[src/rtl/pong_pkg.sv]
// Shared types and default constants for the Speed Pong match controller.
package pong_pkg;

    typedef enum logic [2:0] {
        IDLE  = 3'd0,
        SERVE = 3'd1,
        RALLY = 3'd2,
        POINT = 3'd3,
        OVER  = 3'd4
    } match_state_t;

    localparam int SCORE_W            = 4;
    localparam int DEF_WIN_SCORE      = 10;
    localparam int DEF_SERVE_TICKS    = 60;
    localparam int DEF_POINT_TICKS    = 30;
    localparam int DEF_HITS_PER_LEVEL = 4;
    localparam int DEF_MAX_LEVEL      = 7;

    // The timer is at least 8 bits wide, and wider only when a delay needs it.
    function automatic int timer_width(input int a, input int b);
        int m;
        m = (a > b) ? a : b;
        return (m > 255) ? $clog2(m + 1) : 8;
    endfunction

endpackage

[src/rtl/pong_tick_timer.sv]
// Loadable down-counter paced by tick; done pulses on the tick that moves it 1 -> 0.
module pong_tick_timer #(
    parameter int W = 8
) (
    input  logic         clk,
    input  logic         reset,
    input  logic         load,
    input  logic [W-1:0] load_value,
    input  logic         tick,
    output logic         done
);

    logic [W-1:0] count;

    // NOTE: sequential state uses non-blocking assignments; reset is sampled on the clock edge.
    always_ff @(posedge clk) begin
        if (reset) begin
            count <= '0;
        end else if (load) begin
            count <= load_value;
        end else if (tick && (count != '0)) begin
            count <= count - W'(1);
        end
    end

    // done must not depend on load: the controller derives load from done when leaving POINT.
    assign done = tick && (count == W'(1));

endmodule

[src/rtl/pong_match_ctrl.sv]
// Speed Pong match sequencer: game state, scores, rally speed and ball run/reset controls.
module pong_match_ctrl
    import pong_pkg::*;
#(
    parameter int WIN_SCORE      = DEF_WIN_SCORE,
    parameter int SERVE_TICKS    = DEF_SERVE_TICKS,
    parameter int POINT_TICKS    = DEF_POINT_TICKS,
    parameter int HITS_PER_LEVEL = DEF_HITS_PER_LEVEL,
    parameter int MAX_LEVEL      = DEF_MAX_LEVEL
) (
    input  logic               clk,
    input  logic               reset,
    input  logic               tick,
    input  logic               start,
    input  logic               goal_p1,
    input  logic               goal_p2,
    input  logic               paddle_hit,
    output logic               ball_reset,
    output logic               ball_run,
    output logic               serve_right,
    output logic [2:0]         speed_level,
    output logic [SCORE_W-1:0] score1,
    output logic [SCORE_W-1:0] score2,
    output logic               game_over,
    output logic               winner,
    output logic [2:0]         state
);

    localparam int TIMER_W = timer_width(SERVE_TICKS, POINT_TICKS);
    localparam int HIT_W   = $clog2(HITS_PER_LEVEL + 1);

    localparam logic [SCORE_W-1:0] WIN_S     = SCORE_W'(WIN_SCORE);
    localparam logic [2:0]         MAX_L     = 3'(MAX_LEVEL);
    localparam logic [HIT_W-1:0]   LAST_HIT  = HIT_W'(HITS_PER_LEVEL - 1);
    localparam logic [TIMER_W-1:0] SERVE_VAL = TIMER_W'(SERVE_TICKS);
    localparam logic [TIMER_W-1:0] POINT_VAL = TIMER_W'(POINT_TICKS);

    match_state_t       cur_state, next_state;
    logic [HIT_W-1:0]   hit_cnt;
    logic               timer_load, timer_tick, timer_done;
    logic [TIMER_W-1:0] timer_value;
    logic               p1_final, p2_final;

    assign p1_final = (score1 + 4'd1) == WIN_S;
    assign p2_final = (score2 + 4'd1) == WIN_S;

    always_ff @(posedge clk) begin
        if (reset) cur_state <= IDLE;
        else       cur_state <= next_state;
    end

    // NOTE: every always_comb output gets a default first so no latch is inferred.
    always_comb begin
        next_state = cur_state;
        unique case (cur_state)
            IDLE:    if (start) next_state = SERVE;
            SERVE:   if (timer_done) next_state = RALLY;
            RALLY: begin
                if (goal_p1)      next_state = p1_final ? OVER : POINT;
                else if (goal_p2) next_state = p2_final ? OVER : POINT;
            end
            POINT:   if (timer_done) next_state = SERVE;
            OVER:    if (start) next_state = SERVE;
            default: next_state = IDLE;
        endcase
    end

    always_comb begin
        ball_run   = (cur_state == RALLY);
        ball_reset = (cur_state != RALLY);
        game_over  = (cur_state == OVER);
        state      = cur_state;
    end

    // The timer is loaded on every entry into SERVE or POINT; the load beats a same-cycle tick.
    assign timer_load  = (next_state != cur_state) && ((next_state == SERVE) || (next_state == POINT));
    assign timer_value = (next_state == SERVE) ? SERVE_VAL : POINT_VAL;
    assign timer_tick  = tick && ((cur_state == SERVE) || (cur_state == POINT));

    pong_tick_timer #(.W(TIMER_W)) u_timer (
        .clk        (clk),
        .reset      (reset),
        .load       (timer_load),
        .load_value (timer_value),
        .tick       (timer_tick),
        .done       (timer_done)
    );

    always_ff @(posedge clk) begin
        if (reset) begin
            score1      <= '0;
            score2      <= '0;
            speed_level <= '0;
            hit_cnt     <= '0;
            serve_right <= 1'b0;
            winner      <= 1'b0;
        end else begin
            unique case (cur_state)
                IDLE, OVER: begin
                    if (start) begin
                        score1      <= '0;
                        score2      <= '0;
                        speed_level <= '0;
                        hit_cnt     <= '0;
                        serve_right <= 1'b0;
                        winner      <= 1'b0;
                    end
                end
                RALLY: begin
                    // Goal priority: goal_p1 over goal_p2, and any goal over a paddle hit.
                    if (goal_p1) begin
                        score1      <= score1 + 4'd1;
                        serve_right <= 1'b1;
                        if (p1_final) winner <= 1'b0;
                        speed_level <= '0;
                        hit_cnt     <= '0;
                    end else if (goal_p2) begin
                        score2      <= score2 + 4'd1;
                        serve_right <= 1'b0;
                        if (p2_final) winner <= 1'b1;
                        speed_level <= '0;
                        hit_cnt     <= '0;
                    end else if (paddle_hit) begin
                        if (hit_cnt == LAST_HIT) begin
                            hit_cnt <= '0;
                            if (speed_level != MAX_L) speed_level <= speed_level + 3'd1;
                        end else begin
                            hit_cnt <= hit_cnt + HIT_W'(1);
                        end
                    end
                end
                default: ;
            endcase
        end
    end

endmodule

[config.mk]
export PLATFORM = ihp-sg13g2
export DESIGN_NAME = pong_match_ctrl
export DESIGN_NICKNAME = d
export VERILOG_FILES = /design/src/rtl/pong_pkg.sv /design/src/rtl/pong_tick_timer.sv /design/src/rtl/pong_match_ctrl.sv
export SDC_FILE = /design/constraint.sdc
export NUM_CORES = 1
export LEC_CHECK = 0
export BUFFER_PORTS_ARGS = -buffer_cell sg13g2_buf_2
export CORE_UTILIZATION = 61
export CTS_CLUSTER_SIZE = 8
export DETAILED_ROUTE_END_ITERATION = 16
export PLACE_DENSITY_LB_ADDON = 0.05
export SLEW_MARGIN = 20
export SYNTH_ARGS = -nofsm -noshare
export SYNTH_HDL_FRONTEND = slang
export SYNTH_SLANG_ARGS = --single-unit
export TNS_END_PERCENT = 5
[constraint.sdc]
create_clock -name clk -period 2 [get_ports clk]
set_input_delay 0.2 -clock clk [delete_from_list [all_inputs] [get_ports clk]]
set_output_delay 0.2 -clock clk [all_outputs]
set_load 0.02 [all_outputs]
==> impl_results.md, run 1 <==
* Placed Instances at 231
* DP HPWL at 4056 um
* Setup violators final at 0
* Num CTS Buffers at 5
* Cell area after synthesis at 2765 um^2
* Power Dens Cells at 306.6 nW/um^2
* Clock Skews at 0.004923 ns
* Grt ovf at 0
* Synth warn at 1
* Critical R2R Capture: u_timer.count[2]$_SDFFE_PP0P_
* Htree depth at 2
* Int Power at 0.8218 mW
* Net load switching power at 0.1756 mW
* Number of I/O pins at 26
* Max-fanout violation count at 0
* First-pass GRT wire length at 8474 um
* Layout Nets at 245
* Clock-pin slew on the worst setup and hold paths at 0.07 ns
* Largest family of logic cells by synthesized area: simple AND/OR/NAND/NOR gates
* Syn-to-layout area delta at 17.65%
* XOR/XNOR share of the synthesized area at 0.04200
* Slowest-stage cell, CP: dfrbpq_1
* Min cycle time layout at 1.399 ns
* CTS Sinks at 27
* Most frequent CP cell: buf_1
* WP data required at 1.80 ns
* Initial antenna violation count at 0
* 1st-iter DRT viols at 78
* CTS max path bufs at 2
* # Max-Cap Violations at 0
* R2R cell count at 6
* Initial Utilization at 0.6449
* Top Family by Delay on Critical Path: buffers and inverters
* P_leak at 77.08 nW
* Wire length per cell at 21.84 um
* CTS root buf: buf_2
* Hold Path Stages at 2
* Syn avg cell area at 15.62 um^2
* Vias per std cell at 6.127
* Register area share after synthesis at 0.4784
* Period Utilization, post-route at 0.6993
* Fmax at 715.0 MHz
* Multiplexer share of the synthesized area at 0.01312
* Fin. Hold Viols at 0
* Commonest non-fill, non-tap cell in the layout: buf_2
* CP Capture Type: output pin
* # Taps at 0
* Total Power at 0.9975 mW
* Post-CTS setup buffers at 0
* Synthesized flop and latch total at 27
* PortBufs at 25
* Core Rows at 17
* Slew @ Worst Pin at 0.3448 ns
* Drc violations at 0
* Worst path bufs/invs at 4
* ANT nets after route at 0
* Critical Path AT at 1.20 ns
* Post_cts resized at 0
* Vias at 1452
* Die area at 10470 um^2
* Worst reg2reg startpoint: state[0]$_SDFF_PP0_
* Clock Latency Late Sink at 0.21 ns
* DIE WIDTH at 102.3 um
* Reg power frac at 0.749
* DR pass1 iterations at 4
* Hold endpoint: hit_cnt[1]$_SDFFE_PP0P_
* Simple-gate share of the synthesized area at 0.2881
* Crit-path cells: buf_1, buf_1, nand2b_1, inv_1, buf_2
* Slowest stage delay, CP at 0.23 ns
* Pin count of the biggest net entering global routing at 9
* Die height at 102.3 um
* Vias in the first global route at 1438
* R2R Setup Slk at 0.69 ns
* Share of layout cells above drive strength 1 at 0.1477
* Number of diodes at 0
* Clock Power Share at 0.163
* Relative slew slack at 0.8625
* Finished Layout Cells at 237
* CP Launch Type: register
* Total negative setup slack at 0 ns
* Hold path start: reset
* Hold WC Path Type: input port to register
* Total Routing Usage GR at 0.07239
* Total core area at 4287 um^2
* CTS Hold Bufs at 0
* Post-synthesis cell count at 177
* Most frequent cells in the layout: buf_2, dfrbpq_1, tiehi
* CP Max Fanout at 8
* Combinational Power Share at 0.089
* Setup CP Type: register to output pin
* GPL Wtd Cong at 0.4948
* Routed Wire Length at 5177 um
* Status: finished clean
* Cell variety after synth at 30
* CTS tree: done
* Pins Over Slew Limit at 0
* Max IR drop VDD at 2.777 mV
* Compound-cell area share of the yosys netlist at 0.1528
* RSZ-0062 raised after global routing: false
* Sw frac at 0.1760
-- worst max path at each step --
stage / start / end / slack [ns] / cells after the start
after floorplan: state[1]$_SDFF_PP0_ / score1[3]$_SDFFE_PP0P_ / 0.86 / 5
after global placement: state[2]$_SDFF_PP0_ / score1[3]$_SDFFE_PP0P_ / 0.74 / 5
after detailed placement: state[2]$_SDFF_PP0_ / score1[3]$_SDFFE_PP0P_ / 0.73 / 5
after CTS: state[0]$_SDFF_PP0_ / ball_run / 0.62 / 5
after global routing: state[0]$_SDFF_PP0_ / ball_run / 0.47 / 5
final: state[0]$_SDFF_PP0_ / ball_run / 0.60 / 5
-- metal layers --
layer	GRT usage	up-vias	wire, um
Metal1	-	743	-
Metal2	0.1960	647	2743
Metal3	0.1052	60	2191
Metal4	0.001406	2	237
Metal5	0	-	4
-- synth_stat cells (all sizes together) --
cell type	n	area, um^2
nor3	10	97.98
and3	2	25.40
and2	4	36.29
or2	3	29.03
o21ai	13	117.9
and4	1	14.52
a22oi	7	75.94
or4	2	30.84
nor2	22	159.7
dfrbpq	27	1323
a221oi	1	14.52
a21o	4	50.80
mux2	2	36.29
xor2	2	29.03
nor4	7	97.98
xnor2	6	87.09
nand3	5	45.36
a21oi	18	163.3
inv	9	48.99
buf	2	14.52
nand2b	8	72.58
tiehi	1	7.258
nand4	5	54.43
nand2	9	65.32
nand3b	1	12.70
nor2b	6	54.43
-- power by group through the flow --
| stage | combinational, mW | clock [mW] | sequential [mW] |
|---|---|---|---|
| 3_5_place_dp | 0.0851 | 0 | 0.763 |
| 4_1_cts | 0.0863 | 0.165 | 0.746 |
| 2_1_floorplan | 0.0579 | 0 | 0.763 |
| 6_report | 0.0883 | 0.162 | 0.747 |
| 5_1_grt | 0.0991 | 0.188 | 0.745 |
| 3_3_place_gp | 0.0822 | 0 | 0.762 |
-- area by class of cell --
| cell class | instances | area, um^2 |
|---|---|---|
| multi-input combinational | 138 | 1372 |
| sequential | 27 | 1323 |
| fill | 202 | 1034 |
| timing repair buffer | 30 | 263.1 |
| tie | 27 | 196.0 |
| inverter | 9 | 48.99 |
| clock buffer | 5 | 45.36 |
| clock inverter | 1 | 5.443 |
-- cell families (layout without fill, tap and decap cells) --
logic type                count (synthesis)  after routing
DFF                                      27             27
muxes                                     2              2
AOI/OAI and AO/OA                        43             43
buffers and inverters                    11             45
other                                     1             27
and+or+nand+nor                          85             85
xor gates and xnor gates                  8              8
-- stage by stage --
step / utilization / hold slack [ns] / area [um^2] / setup WS [ns]
3_5_place_dp: 0.7469 / 0.2881 / 3202 / 0.7310
6_report: 0.7588 / 0.1238 / 3253 / 0.6014
5_1_grt: 0.7588 / 0.09995 / 3253 / 0.4664
3_3_place_gp: 0.7469 / 0.2856 / 3202 / 0.7368
4_1_cts: 0.7588 / 0.1225 / 3253 / 0.6232
2_1_floorplan: - / 0.2527 / 2954 / 0.8634
-- registers in the layout (all words and copies together) (netlist names) --
name / cells
u_timer.count: 8
score1: 4
score2: 4
hit_cnt: 3
speed_level: 3
state: 3
serve_right: 1
winner: 1
Power figures use the tool's default switching activity.
==> run 2, diff against run 1 <==
- CORE_ASPECT_RATIO: unset -> 1.4
- CORE_UTILIZATION: 61 -> 51
- clock period: 2 -> 1.2 ns (I/O delays scaled with it)
==> impl_results.md, run 2 (synthesized netlist as in run 1, its figures left out) <==
* Status: finished clean
* Hold WC Path Type: input port to register
* Grt Metal3 use at 0.09260
* CTS max path bufs at 2
* Critical Path AT at 1.27 ns
* Syn-to-layout area delta at 23.03%
* # Taps at 0
* Layout Nets at 258
* Period Utilization, post-route at 0.9997
* Slowest stage delay, CP at 0.29 ns
* Initial antenna violation count at 0
* Initial Utilization at 0.5370
* Top Family by Delay on Critical Path: simple AND/OR/NAND/NOR gates
* CTS tree: done
* Clock-pin slew on the worst setup and hold paths at 0.05 ns
* Min cycle time layout at 1.200 ns
* ANT nets after route at 0
* Clock Latency Late Sink at 0.20 ns
* Die height at 122.1 um
* Wire length per cell at 21.47 um
* Number of diodes at 0
* Pin count of the biggest net entering global routing at 9
* Total Routing Usage GR at 0.06686
* PortBufs at 25
* CTS Sinks at 27
* Total core area at 5149 um^2
* Layout fillers at 282
* Vias per std cell at 5.848
* Most frequent cells in the layout: buf_2, tiehi, dfrbpq_1
* CP Max Fanout at 4
* Setup CP Type: register to register
* Worst path bufs/invs at 1
* 1st-iter DRT viols at 99
* Finished Layout Cells at 250
* Number of I/O pins at 26
* Metal2 Use GR at 0.1889
* RSZ-0062 raised after global routing: true
* P_leak at 120.4 nW
* Fin. Hold Viols at 0
* Busiest grt layer: Metal2
* GPL Wtd Cong at 0.4983
* DIE WIDTH at 97.23 um
* Fmax at 833.6 MHz
* Clock Skews at 0.005456 ns
* Max IR drop VDD at 3.632 mV
* Sequential Area at 1326 um^2
* Slowest-stage cell, CP: or4_2
* Routed Wire Length at 5368 um
* Core Rows at 22
* Pins Over Slew Limit at 0
* Vias at 1462
* Relative slew slack at 0.8934
* Drc violations at 0
* GR Layer Usage Metal4 at 0
* Setup violators final at 0
* Commonest non-fill, non-tap cell in the layout: buf_2
* Htree depth at 2
* First-pass GRT wire length at 8596 um
* Vias in the first global route at 1413
* Multi-input logic area at 1388 um^2
* CP Launch Type: register
* Largest Register: u_timer.count
* CP Capture Type: register
* Die area at 11870 um^2
* DP HPWL at 4259 um
* Max FFs per register at 8
* DR pass1 iterations at 4
* Max-fanout violation count at 0
* Crit-path cells: or4_2, nor4_2, a22oi_1, buf_1, a21oi_2, nor2_1
* # Max-Cap Violations at 0
* CTS root buf: buf_4
* Share of layout cells above drive strength 1 at 0.1800
* Final Hold Slack at 0.08114 ns
* Num CTS Buffers at 5
* Grt ovf at 0
* Power Dens Cells at 516.4 nW/um^2
* Placed Instances at 241
* WP data required at 1.27 ns
* Slew @ Worst Pin at 0.2674 ns
* Biggest regs: u_timer.count (8), score1 (4), score2 (4)
==> run 2: cell count changes in the layout (fill, tap and decap cells not counted), sizes merged <==
cell	previous run	this run
buf	35	48
==> run 2: final timing paths <==
check | start | end | slack, ns | depth (start not counted)
max | u_timer.count[3]$_SDFFE_PP0P_ | u_timer.count[1]$_SDFFE_PP0P_ | 0.0004 | 6
min | reset | hit_cnt[2]$_SDFFE_PP0P_ | 0.08 | 2
max reg2reg | u_timer.count[3]$_SDFFE_PP0P_ | u_timer.count[1]$_SDFFE_PP0P_ | 0.0004 | 6
min reg2reg | hit_cnt[2]$_SDFFE_PP0P_ | hit_cnt[2]$_SDFFE_PP0P_ | 0.30 | 2
==> run 2: per-layer routing <==
layer / vias up / share of wire / wire length [um]
Metal1: 770 / - / -
Metal2: 648 / 0.58 / 3109
Metal3: 44 / 0.38 / 2063
Metal4: 0 / 0.036 / 195
Metal5: - / 0 / 0
==> run 2: power by group <==
group          switching (mW)  internal [mW]  total (mW)
logic                  0.0974         0.0635       0.161
clock network           0.183          0.157       0.340
registers              0.0148           1.24        1.26
==> run 2: area by class of cell <==
class                      instances  share of cell area
sequential                        27              0.3899
inverter                           9             0.01493
timing repair buffer              43              0.1067
tie                               27             0.05760
clock inverter                     1            0.001600
clock buffer                       5             0.02133
multi-input combinational        138              0.4080
==> run 2: per-stage QoR <==
stage | worst slack [ns] | util | total power [mW] | TNS, ns | instance area, um^2
after global routing | -0.06129 | 0.6607 | 1.817 | -0.2949 | 3402
after floorplan | 0.06342 | - | 1.368 | 0 | 2954
after global placement | 0.07857 | 0.6360 | 1.413 | 0 | 3275
after detailed placement | 0.04243 | 0.6360 | 1.418 | 0 | 3275
final | 0.0004096 | 0.6607 | 1.757 | 0 | 3402
after CTS | 0.01224 | 0.6515 | 1.754 | 0 | 3355
==> run 2: timing repair <==
action,in CTS,in global routing
pin swaps,0,6
endpoints found under the setup margin,1,9
resized for setup,1,9
hold buffers,0,0
cloned,0,0
setup buffers,0,3
==> run 3, diff against run 2 <==
- ABC_AREA: unset -> 0
- MAX_ROUTING_LAYER: unset -> Metal4
==> impl_results.md, run 3 (synthesized netlist as in run 1, its figures left out) <==
* Status: finished with violations
* Failing checks: setup timing
* R2R Setup Slk at -0.003 ns
* CTS Hold Bufs at 0
* CP Launch Type: register
* Most frequent cells in the layout: buf_2, tiehi, dfrbpq_1
* Clock Skews at 0.006816 ns
* Largest Register: u_timer.count
* CTS max path bufs at 2
* # Max-Cap Violations at 0
* Hold Path Stages at 2
* Max-fanout violation count at 0
* Routed Wire Length at 5368 um
* Multi-input logic area at 1388 um^2
* Total core area at 5149 um^2
* Design Area, Final at 3402 um^2
* GPL Wtd Cong at 0.6154
* First-pass GRT wire length at 8618 um
* 1st-iter DRT viols at 93
* Layout Nets at 258
* CTS root buf: buf_4
* Slew @ Worst Pin at 0.2610 ns
* Hold endpoint: hit_cnt[2]$_SDFFE_PP0P_
* Core Rows at 22
* PortBufs at 25
* Syn-to-layout area delta at 23.03%
* CTS tree: done
* DR pass1 iterations at 4
* Relative slew slack at 0.8959
* WP data required at 1.27 ns
* Wire length per cell at 21.47 um
* Commonest non-fill, non-tap cell in the layout: buf_2
* Pin count of the biggest net entering global routing at 9
* Critical R2R Capture: u_timer.count[1]$_SDFFE_PP0P_
* Total Power at 1.757 mW
* Initial antenna violation count at 0
* Fmax at 831.6 MHz
* Slowest-stage cell, CP: or4_2
* ANT nets after route at 0
* Period Utilization, post-route at 1.002
* Fin util at 0.6607
* P_leak at 120.4 nW
* Number of I/O pins at 26
* Vias per std cell at 5.868
* Pins Over Slew Limit at 0
* Power Dens Cells at 516.4 nW/um^2
* Total Routing Usage GR at 0.09382
* Setup CP Type: register to register
* Slowest stage delay, CP at 0.29 ns
* Max IR drop VDD at 3.633 mV
* Top Family by Delay on Critical Path: simple AND/OR/NAND/NOR gates
* Max FFs per register at 8
* Setup violators final at 1
* CTS Sinks at 27
* Biggest regs: u_timer.count (8), score1 (4), score2 (4)
* Layout fillers at 282
* DIE WIDTH at 97.23 um
* DP HPWL at 4259 um
* Grt ovf at 0
* Drc violations at 0
* CP Capture Type: register
* Htree depth at 2
* Min cycle time layout at 1.203 ns
* Hold WC Path Type: input port to register
* RSZ-0062 raised after global routing: true
* Die height at 122.1 um
* Clock-pin slew on the worst setup and hold paths at 0.05 ns
* Number of diodes at 0
* Num CTS Buffers at 5
* Fin. Hold Viols at 0
* Die area at 11870 um^2
* Critical Path AT at 1.28 ns
* Vias in the first global route at 1428
* Sequential Area at 1326 um^2
* Initial Utilization at 0.5370
* Worst reg2reg startpoint: u_timer.count[3]$_SDFFE_PP0P_
* R2R cell count at 6
* Share of layout cells above drive strength 1 at 0.1800
* Placed inst area at 3275 um^2
* PnR worst setup slack at -0.002519 ns
* Worst path bufs/invs at 1
* CP Max Fanout at 4
* Hold path start: reset
* Crit-path cells: or4_2, nor4_2, a22oi_1, buf_1, a21oi_2, nor2_1
* # Taps at 0
* Vias at 1467
* Clock Latency Late Sink at 0.20 ns
==> run 3: final cells by class <==
cell class,count,share of cell area
clock buffer,5,0.02133
sequential,27,0.3899
tie,27,0.05760
inverter,9,0.01493
clock inverter,1,0.001600
multi-input combinational,138,0.4080
timing repair buffer,43,0.1067
==> run 3: metal layers <==
layer	share of wire	GRT usage	routed length, um	vias to the layer above
Metal1	-	-	-	770
Metal2	0.58	0.1898	3128	644
Metal3	0.39	0.09229	2069	53
Metal4	0.032	0	170	0
Metal5	0	-	0	-
==> run 3: report_power, final <==
| group | switching, mW | internal [mW] |
|---|---|---|
| Combinational | 0.0971 | 0.0635 |
| Clock | 0.183 | 0.157 |
| Sequential | 0.0147 | 1.24 |
| Total | 0.295 | 1.46 |
==> run 3: worst reg2reg max path, stage delays in order (launching register included) <==
cell      delay (ns)
dfrbpq_2        0.20
or4_2           0.29
nor4_2          0.21
a22oi_1         0.17
buf_1           0.12
a21oi_2         0.06
nor2_1          0.04
==> run 3: worst max path at each step <==
stage | from | end | slack [ns] | cells past startpoint
floorplan | state[1]$_SDFF_PP0_ | score1[3]$_SDFFE_PP0P_ | 0.06 | 5
global route | u_timer.count[3]$_SDFFE_PP0P_ | u_timer.count[1]$_SDFFE_PP0P_ | -0.06 | 6
finish | u_timer.count[3]$_SDFFE_PP0P_ | u_timer.count[1]$_SDFFE_PP0P_ | -0.003 | 6
detailed placement | u_timer.count[3]$_SDFFE_PP0P_ | u_timer.count[5]$_SDFFE_PP0P_ | 0.04 | 5
global placement | u_timer.count[3]$_SDFFE_PP0P_ | u_timer.count[5]$_SDFFE_PP0P_ | 0.08 | 5
CTS | u_timer.count[3]$_SDFFE_PP0P_ | u_timer.count[5]$_SDFFE_PP0P_ | 0.01 | 5
==> run 3: through the flow <==
stage / setup TNS [ns] / setup WS (ns) / hold slack [ns] / instances
2_1_floorplan: 0 / 0.06342 / 0.1727 / 203
3_3_place_gp: 0 / 0.07857 / 0.2791 / 241
3_5_place_dp: 0 / 0.04243 / 0.2863 / 241
4_1_cts: 0 / 0.01224 / 0.07140 / 247
5_1_grt: -0.2940 / -0.06128 / 0.07265 / 250
6_report: -0.002519 / -0.002519 / 0.07844 / 250
==> run 3: what timing repair did <==
| action | in CTS | in global routing |
|---|---|---|
| endpoints found under the setup margin | 1 | 9 |
| resized for setup | 1 | 9 |
| pin swaps | 0 | 6 |
| setup buffers | 0 | 3 |
